==> config.mk <==
export PLATFORM = asap7
export DESIGN_NAME = tx_req_sched_flat
export DESIGN_NICKNAME = d
export VERILOG_FILES = /design/src/rtl/tx_req_sched_if.sv /design/src/rtl/tx_req_sched.sv /design/src/flat_wrapper.sv
export SDC_FILE = /design/constraint.sdc
export NUM_CORES = 1
export LEC_CHECK = 0
export BUFFER_PORTS_ARGS = -buffer_cell BUFx2_ASAP7_75t_R
export CORE_MARGIN = 1
export CORE_UTILIZATION = 51
export CORNER = BC
export DETAILED_ROUTE_END_ITERATION = 16
export PLACE_DENSITY = 0.8
export SYNTH_ARGS = -nofsm -noshare
export SYNTH_HDL_FRONTEND = slang
export SYNTH_SLANG_ARGS = --single-unit
==> constraint.sdc <==
# times in ps, capacitances in fF
create_clock -name clk -period 187 [get_ports clk]
set_clock_uncertainty 10 [all_clocks]
set_input_delay 0 -clock clk [delete_from_list [all_inputs] [get_ports clk]]
set_output_delay 0 -clock clk [all_outputs]
set_load 5 [all_outputs]
==> src/rtl/tx_req_sched_if.sv <==
`default_nettype none
// ============================================================================
//  Module      : tx_req_sched_if
//  Description : Channel-side and multiplexer-side signal bundle of the
//                tx_req_sched scheduler.
//                  src_valid[3:0]    per-channel word offer
//                  src_data_0..3     16-bit channel words
//                  src_ready[3:0]    per-channel holding register free
//                  req[3:0]          one-hot request-to-send
//                  out_0..3          held channel words to the multiplexer
//                  accept[3:0]       multiplexer accept
//                master : the surrounding logic (sources + multiplexer)
//                slave  : the scheduler itself
//  Revision    : 1.0  initial release
// ============================================================================
interface tx_req_sched_if;
    logic [3:0]  src_valid;
    logic [15:0] src_data_0;
    logic [15:0] src_data_1;
    logic [15:0] src_data_2;
    logic [15:0] src_data_3;
    logic [3:0]  src_ready;
    logic [3:0]  req;
    logic [15:0] out_0;
    logic [15:0] out_1;
    logic [15:0] out_2;
    logic [15:0] out_3;
    logic [3:0]  accept;

    modport master (
        output src_valid, src_data_0, src_data_1, src_data_2, src_data_3, accept,
        input  src_ready, req, out_0, out_1, out_2, out_3
    );

    modport slave (
        input  src_valid, src_data_0, src_data_1, src_data_2, src_data_3, accept,
        output src_ready, req, out_0, out_1, out_2, out_3
    );
endinterface
`default_nettype wire

==> src/rtl/tx_req_sched.sv <==
`default_nettype none
// ============================================================================
//  Module      : tx_req_sched
//  Description : Four-channel transmit request scheduler. Each channel owns
//                one 16-bit holding register and a pending flag. A
//                round-robin IDLE/REQ/REL handshake FSM presents one held
//                word at a time to the tx multiplexer.
//  Ports       : clk          single clock, rising edge
//                rst          asynchronous active-high reset
//                bus          tx_req_sched_if.slave (channel + mux signals)
//                busy         high whenever the FSM is not IDLE
//                timeout_err  one-cycle pulse when the watchdog drops a word
//  Parameters  : TIMEOUT_CYCLES  cycles allowed in REQ (2..65535)
//  Options     : TX_REQ_SCHED_TIMEOUT_EN  enables the REQ watchdog; when
//                undefined REQ waits indefinitely and timeout_err is 0.
//  Revision    : 1.0  initial release
// ============================================================================
module tx_req_sched #(
    parameter int TIMEOUT_CYCLES = 1024
) (
    input  logic          clk,
    input  logic          rst,
    tx_req_sched_if.slave bus,
    output logic          busy,
    output logic          timeout_err
);

    typedef enum logic [1:0] {
        ST_IDLE = 2'd0,
        ST_REQ  = 2'd1,
        ST_REL  = 2'd2
    } state_t;

    state_t      r_state;
    state_t      w_state_nxt;
    logic [3:0]  r_pending;
    logic [15:0] r_hold [4];
    logic [3:0]  r_req;
    logic [3:0]  w_req_nxt;
    logic [1:0]  r_grant;
    logic [1:0]  w_grant_nxt;
    logic [1:0]  r_rr_ptr;
    logic [1:0]  w_rr_nxt;
    logic        w_release;
    logic [3:0]  w_clr_mask;
    logic [3:0]  w_load;
    logic        w_found;
    logic [1:0]  w_search;
    logic        w_timeout;
    logic [15:0] w_src_data [4];

    assign w_src_data[0] = bus.src_data_0;
    assign w_src_data[1] = bus.src_data_1;
    assign w_src_data[2] = bus.src_data_2;
    assign w_src_data[3] = bus.src_data_3;

    // A channel can only load while its register is free, so a word under
    // transfer never changes and the clearing edge can never reload it.
    assign w_load     = bus.src_valid & ~r_pending;
    assign w_clr_mask = w_release ? (4'b0001 << r_grant) : 4'b0000;

    // ------------------------------------------------------------------------
    // Holding registers and pending flags
    // ------------------------------------------------------------------------
    always_ff @(posedge clk or posedge rst) begin
        if (rst) begin
            r_pending <= 4'h0;
            for (int i = 0; i < 4; i++) begin
                r_hold[i] <= 16'h0000;
            end
        end else begin
            r_pending <= (r_pending & ~w_clr_mask) | w_load;
            for (int i = 0; i < 4; i++) begin
                if (w_load[i]) begin
                    r_hold[i] <= w_src_data[i];
                end
            end
        end
    end

    // ------------------------------------------------------------------------
    // Round-robin search: first pending channel at or above rr_ptr, wrapping.
    // Scanning from the farthest offset down lets the nearest one win.
    // ------------------------------------------------------------------------
    always_comb begin
        logic [1:0] idx;
        w_found  = 1'b0;
        w_search = r_rr_ptr;
        idx      = r_rr_ptr;
        for (int k = 3; k >= 0; k--) begin
            idx = r_rr_ptr + 2'(k);
            if (r_pending[idx]) begin
                w_found  = 1'b1;
                w_search = idx;
            end
        end
    end

    // ------------------------------------------------------------------------
    // FSM: state register
    // ------------------------------------------------------------------------
    always_ff @(posedge clk or posedge rst) begin
        if (rst) begin
            r_state  <= ST_IDLE;
            r_req    <= 4'h0;
            r_grant  <= 2'd0;
            r_rr_ptr <= 2'd0;
        end else begin
            r_state  <= w_state_nxt;
            r_req    <= w_req_nxt;
            r_grant  <= w_grant_nxt;
            r_rr_ptr <= w_rr_nxt;
        end
    end

    // ------------------------------------------------------------------------
    // FSM: next state and registered-output next values
    // ------------------------------------------------------------------------
    always_comb begin
        w_state_nxt = r_state;
        w_req_nxt   = r_req;
        w_grant_nxt = r_grant;
        w_rr_nxt    = r_rr_ptr;
        w_release   = 1'b0;
        case (r_state)
            ST_IDLE: begin
                if (w_found) begin
                    w_state_nxt = ST_REQ;
                    w_grant_nxt = w_search;
                    w_req_nxt   = 4'b0001 << w_search;
                end
            end
            ST_REQ: begin
                if (bus.accept[r_grant]) begin
                    w_state_nxt = ST_REL;
                    w_req_nxt   = 4'h0;
                end else if (w_timeout) begin
                    // Watchdog drop: discard the word and move on as if released.
                    w_state_nxt = ST_IDLE;
                    w_req_nxt   = 4'h0;
                    w_release   = 1'b1;
                    w_rr_nxt    = r_grant + 2'd1;
                end
            end
            ST_REL: begin
                if (!bus.accept[r_grant]) begin
                    w_state_nxt = ST_IDLE;
                    w_release   = 1'b1;
                    w_rr_nxt    = r_grant + 2'd1;
                end
            end
            default: begin
                w_state_nxt = ST_IDLE;
                w_req_nxt   = 4'h0;
            end
        endcase
    end

    // ------------------------------------------------------------------------
    // REQ watchdog
    // ------------------------------------------------------------------------
`ifdef TX_REQ_SCHED_TIMEOUT_EN
    // The counter is zero on the first REQ cycle; the drop happens on the
    // edge where it would reach TIMEOUT_CYCLES-1, so req stays high for
    // TIMEOUT_CYCLES-1 cycles.
    localparam logic [15:0] C_DROP_CNT = 16'(TIMEOUT_CYCLES - 2);

    logic [15:0] r_to_cnt;
    logic        r_timeout_err;
    logic        w_drop;

    assign w_timeout = (r_to_cnt == C_DROP_CNT);
    assign w_drop    = (r_state == ST_REQ) && !bus.accept[r_grant] && w_timeout;

    always_ff @(posedge clk or posedge rst) begin
        if (rst) begin
            r_to_cnt      <= 16'h0000;
            r_timeout_err <= 1'b0;
        end else begin
            r_to_cnt      <= (r_state == ST_REQ) ? r_to_cnt + 16'd1 : 16'h0000;
            r_timeout_err <= w_drop;
        end
    end

    assign timeout_err = r_timeout_err;
`else
    assign w_timeout   = 1'b0;
    assign timeout_err = 1'b0;
`endif

    // ------------------------------------------------------------------------
    // Outputs
    // ------------------------------------------------------------------------
    assign busy          = (r_state != ST_IDLE);
    assign bus.src_ready = ~r_pending;
    assign bus.req       = r_req;
    assign bus.out_0     = r_hold[0];
    assign bus.out_1     = r_hold[1];
    assign bus.out_2     = r_hold[2];
    assign bus.out_3     = r_hold[3];

endmodule
`default_nettype wire

==> src/flat_wrapper.sv <==
// flat-port wrapper written by rule: the top's interface ports become plain ports
module tx_req_sched_flat 
#(
    parameter int TIMEOUT_CYCLES = 1024
)
  (clk, rst, busy, timeout_err, bus_src_valid, bus_src_data_0, bus_src_data_1, bus_src_data_2, bus_src_data_3, bus_accept, bus_src_ready, bus_req, bus_out_0, bus_out_1, bus_out_2, bus_out_3);
  tx_req_sched_if bus_i ();
  input  logic clk;
  input  logic rst;
  output logic busy;
  output logic timeout_err;
  input wire logic [$bits(bus_i.src_valid)-1:0] bus_src_valid;
  input wire logic [$bits(bus_i.src_data_0)-1:0] bus_src_data_0;
  input wire logic [$bits(bus_i.src_data_1)-1:0] bus_src_data_1;
  input wire logic [$bits(bus_i.src_data_2)-1:0] bus_src_data_2;
  input wire logic [$bits(bus_i.src_data_3)-1:0] bus_src_data_3;
  input wire logic [$bits(bus_i.accept)-1:0] bus_accept;
  output wire logic [$bits(bus_i.src_ready)-1:0] bus_src_ready;
  output wire logic [$bits(bus_i.req)-1:0] bus_req;
  output wire logic [$bits(bus_i.out_0)-1:0] bus_out_0;
  output wire logic [$bits(bus_i.out_1)-1:0] bus_out_1;
  output wire logic [$bits(bus_i.out_2)-1:0] bus_out_2;
  output wire logic [$bits(bus_i.out_3)-1:0] bus_out_3;
  assign bus_i.src_valid = bus_src_valid;
  assign bus_i.src_data_0 = bus_src_data_0;
  assign bus_i.src_data_1 = bus_src_data_1;
  assign bus_i.src_data_2 = bus_src_data_2;
  assign bus_i.src_data_3 = bus_src_data_3;
  assign bus_i.accept = bus_accept;
  assign bus_src_ready = bus_i.src_ready;
  assign bus_req = bus_i.req;
  assign bus_out_0 = bus_i.out_0;
  assign bus_out_1 = bus_i.out_1;
  assign bus_out_2 = bus_i.out_2;
  assign bus_out_3 = bus_i.out_3;
  tx_req_sched #(.TIMEOUT_CYCLES(TIMEOUT_CYCLES)) u_core (.clk(clk), .rst(rst), .bus(bus_i), .busy(busy), .timeout_err(timeout_err));
endmodule
==> results of run 1 <==
placed cells by master (no fill, tap or decap), types with 2 or more instances in the layout:
master,Yosys,final
DFFASRHQNx1_ASAP7_75t_R,78,78
AO21x1_ASAP7_75t_R,8,8
NAND2x1_ASAP7_75t_R,60,60
BUFx12_ASAP7_75t_R,0,2
AOI21x1_ASAP7_75t_R,3,3
OA21x2_ASAP7_75t_R,65,65
OR4x1_ASAP7_75t_R,2,2
OR2x2_ASAP7_75t_R,17,17
AND2x2_ASAP7_75t_R,3,3
NOR2x1_ASAP7_75t_R,6,6
BUFx6f_ASAP7_75t_R,1,3
OA211x2_ASAP7_75t_R,3,3
BUFx3_ASAP7_75t_R,1,11
INVx1_ASAP7_75t_R,78,77
AO221x1_ASAP7_75t_R,2,2
TIEHIx1_ASAP7_75t_R,1,78
OAI21x1_ASAP7_75t_R,4,4
AO32x1_ASAP7_75t_R,4,4
BUFx2_ASAP7_75t_R,17,443
AND4x1_ASAP7_75t_R,3,3
AND3x1_ASAP7_75t_R,2,2
how the worst min path moves through the flow:
stage,start,slack (ps),endpoint,depth (start not counted)
after floorplan,bus_src_data_0[0],-5,u_core.bus.out_0[0],1
after global placement,bus_src_data_3[9],6,u_core.bus.out_3[9],2
after detailed placement,bus_src_data_0[10],6,u_core.bus.out_0[10],2
after CTS,bus_src_data_0[6],-44,u_core.bus.out_0[6],2
after global routing,bus_src_data_2[2],0.4,u_core.bus.out_2[2],6
final,bus_src_data_3[6],2,u_core.bus.out_3[6],6
stage by stage:
stage | setup TNS (ps) | hold slack (ps)
detailed placement | 0 | 6.48
floorplan | -18.0 | -5.12
finish | 0 | 1.92
global route | 0 | 0.396
CTS | 0 | -44.2
global placement | 0 | 6.31
metal layers:
metal / GRT usage (%) / wire, um
M5: 5.56 / 139
M2: 21.4 / 482
M3: 24.1 / 966
M4: 2.93 / 161
M6: 0 / 0
M7: 0 / 0
area by class of cell:
type | instances | share of cell area, %
clock buffer | 14 | 1.58
inverter | 79 | 3.84
multi-input combinational | 186 | 19.8
sequential | 78 | 32.4
tap | 74 | 2.37
tie | 79 | 3.79
timing repair buffer | 447 | 36.2
registers in the layout (all words and copies together) (netlist names), 4 cells and up:
signal / flops
u_core.r_pending: 4
u_core.bus.out_0: 16
u_core.bus.out_3: 16
u_core.bus.out_2: 16
u_core.bus.req: 4
u_core.bus.out_1: 16
critical path: stages (launching register included):
cell                     delay (ps)
DFFASRHQNx1_ASAP7_75t_R          58
BUFx3_ASAP7_75t_R                22
AO21x1_ASAP7_75t_R               15
AO21x2_ASAP7_75t_R               19
AO221x1_ASAP7_75t_R              28
AO32x1_ASAP7_75t_R               25
Yosys cell counts:
cell	n
BUFx3_ASAP7_75t_R	1
OA21x2_ASAP7_75t_R	65
AND4x1_ASAP7_75t_R	3
TIELOx1_ASAP7_75t_R	1
NOR2x1_ASAP7_75t_R	6
OAI21x1_ASAP7_75t_R	4
AO22x1_ASAP7_75t_R	1
AO221x1_ASAP7_75t_R	2
INVx1_ASAP7_75t_R	78
BUFx2_ASAP7_75t_R	17
BUFx6f_ASAP7_75t_R	1
AO21x1_ASAP7_75t_R	8
TIEHIx1_ASAP7_75t_R	1
NAND2x1_ASAP7_75t_R	60
AND2x2_ASAP7_75t_R	3
AO21x2_ASAP7_75t_R	1
XNOR2x2_ASAP7_75t_R	1
AOI221x1_ASAP7_75t_R	1
AO32x1_ASAP7_75t_R	4
AND3x1_ASAP7_75t_R	2
OR4x1_ASAP7_75t_R	2
AOI21x1_ASAP7_75t_R	3
OR2x2_ASAP7_75t_R	17
OA211x2_ASAP7_75t_R	3
DFFASRHQNx1_ASAP7_75t_R	78
INVx3_ASAP7_75t_R	1
power by group through the flow:
stage / Combinational, uW / Clock [uW] / Sequential [uW]
CTS: 2180 / 377 / 1310
global route: 2440 / 396 / 1340
global placement: 1900 / 0 / 1320
detailed placement: 1910 / 0 / 1330
floorplan: 1480 / 0 / 1310
finish: 2370 / 382 / 1330
cell families (layout without fill, tap and decap cells):
family,after synthesis,after routing,synth area share [%]
and+or+nand+nor,93,93,15.6
DFF,78,78,56.1
other,2,79,0.166
buffers and inverters,98,540,9.41
AOI/OAI and AO/OA,92,92,18.4
xor gates and xnor gates,1,1,0.304
repair_timing:
action | 4_1_cts | 5_1_grt
cloned | 0 | 0
setup endpoints to repair | 1 | 5
setup buffers | 0 | 1
hold buffers | 135 | 151
pin swaps | 1 | 2
endpoints found under the hold margin | 150 | 147
gates resized for setup | 0 | 1
==> results.md, run 1 <==
Placed design:
- The cell area reported after detailed placement is 68.7 um^2.
- Once placement completed, the tool counted placed cells totaling 656.
- Input and output buffers added on the ports amount to around 150.
- Routability-driven placement finished with a final weighted congestion of around 0.53.
- The minimum setup slack after placement is 4.86 ps.
- Once detailed placement completed, the half-perimeter wirelength came to about 850 um.

Detailed routing:
- In the routed design, unresolved DRC markers number 0.
- Detailed routing inserted a total of about 5600 vias.
- The wire length per cell is 1.83 um.
- The first TritonRoute pass finished after 4 iterations.
- In the routed layout, each cell is associated on average with a via count of approximately 5.8.
- The count of routing violations after the opening detailed-route iteration is 121.
- The detail route stage leaves a number of antenna-violating nets equal to 0.
- For this block, the routed nets add up to 1.75 mm of wire.

Power:
- The combinational share of power is 58.0%.
- The internal portion of total power is about 2400 uW.
- The portion of total power attributed to sequential cells is 32.6%.
- The total power per unit cell area is 44700 nW/um^2.
- VDD sags by at most 18.7 mV.
- The proportion of power drawn by the clock network is 9.4%.
- In this run the power spent charging and discharging nets is 1680 uW.
- The total leakage power is 0.0481 uW.
- The sum of internal, switching and leakage power is ~4100 uW.
- Net switching is 41.2% of the power.

Setup path:
- The worst setup path is captured at a register.
- The terminus of the critical flop-to-flop path is u_core.bus.req[2].
- Data on the critical path is required at its endpoint by roughly 220 ps.
- The startpoint type of the worst setup path is a register.
- The setup slack of the worst register-to-register path is 3 ps.
- The critical path starts at u_core.r_grant[0].
- The arrival time at the worst endpoint is 216 ps.
- The startpoint identified for the worst register-to-register timing path is u_core.r_grant[0].
- The largest fanout of any net on the critical path is 5.
- The critical setup path kind is reg2reg.
- The critical path ends at u_core.bus.req[2].
- The depth of the worst register-to-register path is 5.

Timing:
- The final count of negative-setup-slack endpoints is 0.
- The post-route fraction of the period consumed by the critical path is 98.3%.
- The worst-case headroom to the max-slew limit is approximately three quarters.
- Timing would allow up to 5.44 GHz.
- Setup repair after global routing left no endpoint under its margin.
- The setup slack of the critical path after layout is 3.15 ps.
- The count of final max-slew check failures came to 0.
- The count of final hold-check violations is 0.
- The final critical-path required period is 184 ps.
- For the pin with the worst max-slew slack, the measured transition is 81.6 ps.

Status:
- The flow ran to the end, and the final reports show no timing, DRC or antenna violations.

Clock network:
- TritonCTS built the clock tree.
- The tree is rooted in a BUFx2_ASAP7_75t_R.
- The clock passes through at most 2 buffers.
- The H-tree was split into 3 levels.
- The clock latency on the worst-skew pair is approximately 48 ps.
- The total clock buffers created by CTS is 9.
- Clock-pin slew was measured on the worst setup and hold paths at 28 ps.
- The CTS sink count is 78.

Die:
- The die covers 148 um^2.
- The initial standard-cell utilization of the core is 52.2%.
- In this run the core area contains 37 standard-cell rows.
- The I/O pin total is ~150.
- The floorplan step set the die width to between 10 and 15 um.
- The core region is 101 um^2.
- In this run the vertical extent of the chip is 12.2 um.

Layout:
- The number of diodes is 0.
- Summing all flip-flop and latch instances after layout gives 29.6 um^2.
- The post-route non-filler standard cell count is between 900 and 1000.
- In the final layout, the share of cells above drive strength 1 is 62.6%.
- The signed area change from the synthesized netlist to the final layout is 73.1%.
- The layout has 328 filler cells.
- At the end of the flow, the number of nets in the layout was 954.
- The area of combinational cells with multiple inputs is 18.1 um^2.
- Cells fill approximately nine tenths of the core in the end.
- After routing the design area is slightly above 90 um^2.

Yosys:
- Synthesis inferred between 70 and 80 register bits.
- The mean cell area of the mapped netlist is 0.145 um^2.
- The cell area that synthesis handed to floorplanning was 52.7 um^2.
- The fraction of synthesized cell area taken by the top area cell type is 56.1%.
- The post-synthesis instance total is 364.
- By area the synthesized netlist is led by DFFASRHQNx1_ASAP7_75t_R 56%, OA21x2_ASAP7_75t_R 13%, NAND2x1_ASAP7_75t_R 10%, INVx1_ASAP7_75t_R 6.5%, OR2x2_ASAP7_75t_R 2.8%.
- Of all cell types, the one taking the most synthesized area is DFFASRHQNx1_ASAP7_75t_R.
- The portion of the post-synthesis area used by sequential elements is 56.1%.
- For this run, the number of Yosys warnings is 1.
- The count of cell types in the netlist is 26.

Global route:
- The global router's overall resource usage is 11.0%.
- Entering global routing, the biggest net connects 28 pins.
- The overall overflow remaining after global route is 0.
- The number of global-route vias before repair was 4737.
- The wire length of the first global-routing pass is 2.13 mm.

Flow run:
- The number of max-capacitance violations reported is 0.

Min path:
- The worst hold path belongs to the class in2reg.
(Power assumes the default switching activity.)
==> inputs of run 2 (changes only) <==
--- a/config.mk
+++ b/config.mk
@@ -7,10 +7,10 @@
 export LEC_CHECK = 0
 export BUFFER_PORTS_ARGS = -buffer_cell BUFx2_ASAP7_75t_R
 export CORE_MARGIN = 1
-export CORE_UTILIZATION = 51
+export CORE_UTILIZATION = 50
 export CORNER = BC
 export DETAILED_ROUTE_END_ITERATION = 16
-export PLACE_DENSITY = 0.8
+export PLACE_DENSITY = 0.78
 export SYNTH_ARGS = -nofsm -noshare
 export SYNTH_HDL_FRONTEND = slang
 export SYNTH_SLANG_ARGS = --single-unit
==> run 2 against run 1 <==
Effect of this change:
- the flow now finishes with violations (negative hold slack, negative setup slack)
- die area is 1.7% higher
- hold slack worse by 12 ps
- maximum frequency decreased by 3.7%
- register-to-register slack got worse by 7 ps
- routed wire length shrank 3.3%
- critical path depth up 1
- via count increased by 1.2%
- combinational power hardly changed
- power up 1.9%
- final cell count increased by 1.8%
- clock power is 18% higher
- largest power group unchanged
- highest routed layer unchanged
==> results.md, run 2 (synthesized netlist as in run 1, its figures left out) <==
Status:
- The run finished, with violations left.
- The final reports fail on negative hold slack, negative setup slack.

Layout:
- Relative to the synthesized area, the layout overhead comes to 76.3%.
- The number of inserted filler cells in the final layout is 302 (-7.9%).
- The sequential standard cell area is 29.6 um^2 (unchanged).
- The fraction of final layout cells sized beyond drive strength 1 is 63.3% (+0.71 points).
- The area of combinational cells with multiple inputs came to 18.1 um^2 (unchanged).
- The most common library cell in the layout ignoring fill and taps is BUFx2_ASAP7_75t_R.
- In the layout the commonest cells are 456 x BUFx2_ASAP7_75t_R, 78 x DFFASRHQNx1_ASAP7_75t_R, 78 x TIEHIx1_ASAP7_75t_R, 77 x INVx1_ASAP7_75t_R, 65 x OA21x2_ASAP7_75t_R.
- The number of diodes was 0 (unchanged).
- The number of nets in the final layout is 969 (+1.6%).

Detailed routing:
- The number of routed nets with antenna violations is 0 (unchanged).
- The wire length after detailed routing is 1.69 mm (-3.3%).
- The wire length per cell is 1.74 um (-5.0%).
- The count of routing violations after the opening detailed-route iteration came to 127 (+5.0%).
- The via total after detailed routing came to 5626 (+1.2%).
- The via density per instance is 5.78 (-0.54%).
- The number of iterations in the first detailed-routing pass is 4 (unchanged).
- The count of unresolved DRC violations after routing is 0 (unchanged).

Setup path:
- The highest-delay cell along the critical path is DFFASRHQNx1_ASAP7_75t_R.
- The required time at the endpoint of the critical path is 212 ps (-7 ps).
- The most prevalent standard cell on the critical path is NAND2x1_ASAP7_75t_R.
- The largest stage delay on the critical path is 55 ps (-3 ps).
- The arrival time at the worst endpoint is 216 ps (about the same).
- The largest fanout of any net on the critical path is 32 (+27).
- The element type at the critical path end is a register.
- The depth of the worst register-to-register path is 6 (+1).
- The signal on the critical path passes through BUFx3 -> NAND2x1 -> BUFx6f -> NAND2x1 -> OA21x2 -> BUFx2.
- The critical path is of the reg2reg type.
- The setup slack of the worst register-to-register path is -4 ps (-7 ps).
- The worst setup path is launched from a register.

Placed design:
- The detailed placer's ending HPWL is 808 um (-4.9%).
- The final weighted congestion in routability-driven placement is 0.528 (-1.1%).
- The minimum setup slack after placement is 3.06 ps (-1.80 ps).
- The count of port buffers added during placement came to 146 (unchanged).

Global route:
- The largest net degree at the start of global routing came to 46 (+64%).
- The number of global-route vias before repair is 4444 (-6.2%).
- The global router's overall resource usage is 10.1% (-0.93 points).
- The wire length of the first global-routing pass is 1.99 mm (-6.5%).
- The M3 layer usage reported by global route is 21.4% (-2.7 points).
- The overall overflow remaining after global route came to 0 (unchanged).
- The global routing stage identified its most utilized layer as M3.
- The M4 track utilization from global routing is 4.44% (+1.5 points).
- The M2 track utilization from global routing is 19.9% (-1.5 points).

Flow run:
- The number of max-capacitance violations reported is 0 (unchanged).

Die:
- The core region area is 102 um^2 (+1.1%).
- The I/O pin total is 148 (unchanged).
- The full die area came to 150 um^2 (+1.7%).
- The floorplan row count is 37 (unchanged).
- The die height is 12.3 um (+0.83%).
- The overall die width came to 12.3 um (+0.83%).
- The initial standard-cell utilization of the core is 51.7% (-0.55 points).

Clock network:
- The maximum buffer depth of the clock tree is 2 (unchanged).
- The maximum level of the CTS H-tree is 3 (unchanged).
- The post-CTS clock slew at the launch and capture registers of the worst setup and hold paths is 28 ps (about the same).
- The total clock buffers created by CTS was 9 (unchanged).
- The CTS sink count is 78 (unchanged).
- TritonCTS built the clock tree.
- The clock latency on the worst-skew pair is 48 ps (about the same).
- The clock tree root buffer cell is BUFx2_ASAP7_75t_R.

Timing:
- The worst-case headroom to the max-slew limit was 80.5% (+5.9 points).
- The final count of negative-setup-slack endpoints came to 7 (+7).
- The final critical-path required period is 191 ps (+7.15 ps).
- The setup slack of the critical path after layout is -4.00 ps (-7.15 ps).
- The post-route fraction of the period consumed by the critical path is 102% (+3.8 points).
- The transition time at the pin with the least slew margin came to 62.5 ps (-19.0 ps).
- The count of final max-slew check failures is 0 (unchanged).
- The count of final hold-check violations was 3 (+3).
- The maximum clock frequency is 5.24 GHz (-3.7%).
- The final-layout worst hold slack is -9.67 ps (-11.6 ps).

Power:
- The total leakage power is 0.0504 uW (+4.6%).
- The total power per unit cell area is 44800 nW/um^2 (about the same).
- The largest vdd supply drop is 19.9 mV (+6.4%).

Min path:
- In this run the worst hold path is classified as in2reg.
- The worst hold path cell count is 5 (-1).
[run 2: worst paths after layout]
| check | startpoint | to |
|---|---|---|
| max | u_core.r_pending[0] | u_core.bus.out_0[3] |
| min | bus_src_data_2[0] | u_core.bus.out_2[0] |
| max reg2reg | u_core.r_pending[0] | u_core.bus.out_0[3] |
| min reg2reg | u_core.r_rr_ptr[1] | u_core.r_rr_ptr[1] |
| max in group asynchronous | rst | u_core.bus.out_3[15] |
| min in group asynchronous | rst | u_core.bus.out_2[12] |
[run 2: timing repair]
item | 4_1_cts | 5_1_grt
endpoints found under the setup margin | 3 | 11
hold buffers | 137 | 163
setup buffers | 1 | 3
pin swaps | 0 | 2
endpoints found under the hold margin | 150 | 69
resized for setup | 0 | 0
gates cloned | 0 | 0
[run 2: per-layer routing]
layer	wire length, um	vias to the layer above
M3	934	478
M5	80	0
M6	0	0
M2	482	2948
M1	-	2100
M7	0	-
M4	193	100
[run 2: power by group]
| part | switching (uW) | total, uW | internal, uW |
|---|---|---|---|
| registers | 226 | 1320 | 1090 |
| clock network | 220 | 451 | 230 |
| logic | 1230 | 2390 | 1160 |
[run 2: final cells by class]
type / instances / area share (%)
tap: 74 / 2.32
sequential: 78 / 31.8
clock buffer: 15 / 1.92
clock inverter: 1 / 0.0785
inverter: 79 / 3.77
timing repair buffer: 462 / 36.9
tie: 79 / 3.72
multi-input combinational: 186 / 19.5
[run 2: worst max-delay path, delay by kind of cell, from the launching register on]
family	cells	cell delay (ps)
buffers and inverters	3	54
DFF	1	55
AOI/OAI and AO/OA	1	18
and+or+nand+nor	2	25
[run 2: metrics by stage]
stage                     area, um^2  TNS [ps]  instances  power (uW)  utilization [%]
final                           92.9     -12.7        974        4160             91.1
after global placement          68.7         0        654        3210             67.4
after global routing            92.9     -9.97        974        4270             91.1
after floorplan                 56.1     -18.0        441        2790                -
after detailed placement        68.7         0        654        3240             67.4
after CTS                       80.6         0        808        3930             79.1
==> inputs of run 3 (changes only) <==
--- a/config.mk
+++ b/config.mk
@@ -10,6 +10,7 @@
 export CORE_UTILIZATION = 50
 export CORNER = BC
 export DETAILED_ROUTE_END_ITERATION = 16
+export MAX_ROUTING_LAYER = M5
 export PLACE_DENSITY = 0.78
 export SYNTH_ARGS = -nofsm -noshare
 export SYNTH_HDL_FRONTEND = slang
==> run 3 against run 2 <==
Effect of this change:
- the run ends with negative setup slack unresolved
- worst setup slack gained 0.081 ps
- critical path type unchanged
- largest cell class unchanged
- combinational power is essentially flat
- non-clock buffer count shrank 10
- largest power group unchanged
==> results.md, run 3 (synthesized netlist as in run 1, its figures left out) <==
Detailed routing:
- The wire length after detailed routing is 1.62 mm (-4.1%).
- The wire length per cell is 1.68 um (-3.1%).
- The via total after detailed routing is 5539 (-1.5%).
- The number of routed nets with antenna violations is 0 (unchanged).
- The count of unresolved DRC violations after routing is 0 (unchanged).
- The number of iterations in the first detailed-routing pass came to 4 (unchanged).
- The count of routing violations after the opening detailed-route iteration is 92 (-28%).
- The via density per instance is 5.75 (-0.53%).

Die:
- The floorplan row count is 37 (unchanged).
- The I/O pin total was 148 (unchanged).
- The core region area is 102 um^2 (unchanged).
- The full die area is 150 um^2 (unchanged).
- The die height is 12.3 um (unchanged).
- The overall die width is 12.3 um (unchanged).
- The initial standard-cell utilization of the core is 51.7% (unchanged).

Min path:
- The startpoint of the lowest-slack hold path is bus_src_data_1[7].
- The path class of the tightest hold or removal check is in2reg.

Layout:
- The number of diodes is 0 (unchanged).
- The most common library cell in the layout ignoring fill and taps is BUFx2_ASAP7_75t_R.
- The signed area change from the synthesized netlist to the final layout is 74.0%.
- The number of inserted filler cells in the final layout was 331 (+9.6%).
- The number of nets in the final layout came to 959 (-1.0%).
- The top cell types in the final layout, fill and taps aside, are 449 x BUFx2_ASAP7_75t_R, 78 x DFFASRHQNx1_ASAP7_75t_R, 78 x TIEHIx1_ASAP7_75t_R, 77 x INVx1_ASAP7_75t_R, 65 x OA21x2_ASAP7_75t_R.
- The fraction of final layout cells sized beyond drive strength 1 was 62.9% (-0.41 points).

Setup path:
- The buffering stage count on the worst path with inverters included came to 1 (-2).
- The largest fanout of any net on the critical path is 6 (-81%).
- The setup slack of the worst register-to-register path is -4 ps (about the same).
- The critical path goes through BUFx3 -> NOR2x1 -> AO21x1 -> AO21x2 -> AO221x1 -> AO32x1.
- The largest stage delay on the critical path is 49 ps (-6 ps).
- The highest-delay cell along the critical path is DFFASRHQNx1_ASAP7_75t_R.
- The element type at the critical path end is a register.
- The critical setup path kind is reg2reg.
- The startpoint of the most critical register-to-register path is u_core.r_grant[0].
- The arrival time at the worst endpoint is 214 ps (-3 ps).
- The most critical setup path has its startpoint at u_core.r_grant[0].
- The required time at the endpoint of the critical path is 210 ps (-2 ps).
- The startpoint type of the worst setup path is a register.
- The cell family contributing the most delay on the critical path is compound AO/OA/AOI/OAI gates.

Power:
- The total leakage power is 0.0493 uW (-2.1%).
- The total power per unit cell area is 44500 nW/um^2 (-0.53%).
- The largest vdd supply drop is 20.0 mV (+0.61%).
- The sum of internal, switching and leakage power came to 4080 uW (-1.8%).

Clock network:
- The maximum level of the CTS H-tree is 3 (unchanged).
- The maximum buffer depth of the clock tree came to 2 (unchanged).
- The post-CTS clock slew at the launch and capture registers of the worst setup and hold paths is 26 ps (about the same).
- The clock tree root buffer cell is BUFx2_ASAP7_75t_R.
- The total clock buffers created by CTS came to 9 (unchanged).
- TritonCTS built the clock tree.
- The CTS sink count is 78 (unchanged).
- The clock latency on the worst-skew pair is 46 ps (-3 ps).

Global route:
- The largest net degree at the start of global routing is 46 (unchanged).
- The global router's overall resource usage is 13.2% (+3.1 points).
- The number of global-route vias before repair is 4436 (-0.18%).
- The wire length of the first global-routing pass is 2.00 mm (+0.60%).
- The overall overflow remaining after global route is 0 (unchanged).

Timing:
- The worst-case headroom to the max-slew limit came to 78.5% (-2.0 points).
- The count of final max-slew check failures is 0 (unchanged).
- The final critical-path required period is 191 ps (-0.0809 ps).
- The transition time at the pin with the least slew margin is 69.0 ps (+6.43 ps).
- The post-route setup TNS is -9.84 ps (+2.89 ps).
- The setup slack of the critical path after layout came to -3.91 ps (+0.0809 ps).
- The count of final hold-check violations is 0 (-3).
- The post-route fraction of the period consumed by the critical path is 102% (about the same).
- The maximum clock frequency is 5.24 GHz (about the same).
- The final count of negative-setup-slack endpoints is 3 (-4).

Placed design:
- The final weighted congestion in routability-driven placement is 0.562 (+6.5%).
- The count of port buffers added during placement came to 146 (unchanged).
- The detailed placer's ending HPWL is 799 um (-1.2%).

Flow run:
- The number of max-capacitance violations reported is 0 (unchanged).

Status:
- The flow ran to the end, but the final reports show violations.
- The checks that failed: negative setup slack.
## run 3: cell types whose count changed in the layout (fill, tap and decap cells not counted)
cell / delta
INVx3_ASAP7_75t_R: -1
BUFx3_ASAP7_75t_R: +2
BUFx12_ASAP7_75t_R: -3
BUFx2_ASAP7_75t_R: -7
BUFx6f_ASAP7_75t_R: -2
BUFx8_ASAP7_75t_R: +1
## run 3: path summary, 6_finish.rpt
path,endpoint,cells past startpoint
setup / recovery,u_core.bus.req[3],6
hold / removal,u_core.bus.out_1[7],6
setup reg to reg,u_core.bus.req[3],6
hold reg to reg,u_core.r_rr_ptr[1],1
max in group asynchronous,u_core.bus.out_3[0],7
min in group asynchronous,u_core.r_pending[2],7
## run 3: per-stage QoR
stage | hold WS, ps | utilization [%] | setup WS [ps] | std cells | instance area [um^2]
final | 1.80 | 89.9 | -3.91 | 964 | 91.6
after global placement | 2.45 | 67.4 | 5.76 | 655 | 68.7
after global routing | -0.301 | 89.9 | -5.41 | 964 | 91.6
after detailed placement | 2.42 | 67.4 | 1.35 | 655 | 68.7
after floorplan | -5.12 | - | -8.99 | 441 | 56.1
after CTS | -45.2 | 78.8 | 5.52 | 810 | 80.3
## run 3: worst min-delay path: cells and delay by family
| kind | cells | cell delay [ps] |
|---|---|---|
| buffers and inverters | 4 | 47 |
| and+or+nand+nor | 1 | 15 |
| AOI/OAI and AO/OA | 1 | 11 |
## run 3: area by class of cell
type | instances | area (um^2) | area share (%)
Sequential cell | 78 | 29.6 | 32.3
Multi-Input combinational cell | 186 | 18.1 | 19.7
Tap cell | 74 | 2.16 | 2.35
Timing Repair Buffer | 452 | 33.4 | 36.5
Tie cell | 79 | 3.46 | 3.77
Inverter | 79 | 3.50 | 3.82
Clock buffer | 16 | 1.47 | 1.61
## run 3: repair_timing
item	CTS	global route
endpoints found under the hold margin	148	70
pin swaps	0	0
setup buffers	2	1
resized for setup	0	0
cloned	0	0
setup endpoints to repair	4	2
hold buffers	137	153
## run 3: report_power, final
part | switching [uW] | internal (uW) | total [uW]
Combinational | 1230 | 1160 | 2400
Sequential | 224 | 1090 | 1310
Clock | 206 | 163 | 368
Total | 1660 | 2420 | 4080
## run 3: per-layer routing
layer	wire, um	global-route usage (%)
M2	473	21.1
M3	894	20.5
M4	177	3.56
M5	77	4.59
M6	0	-
M7	0	-
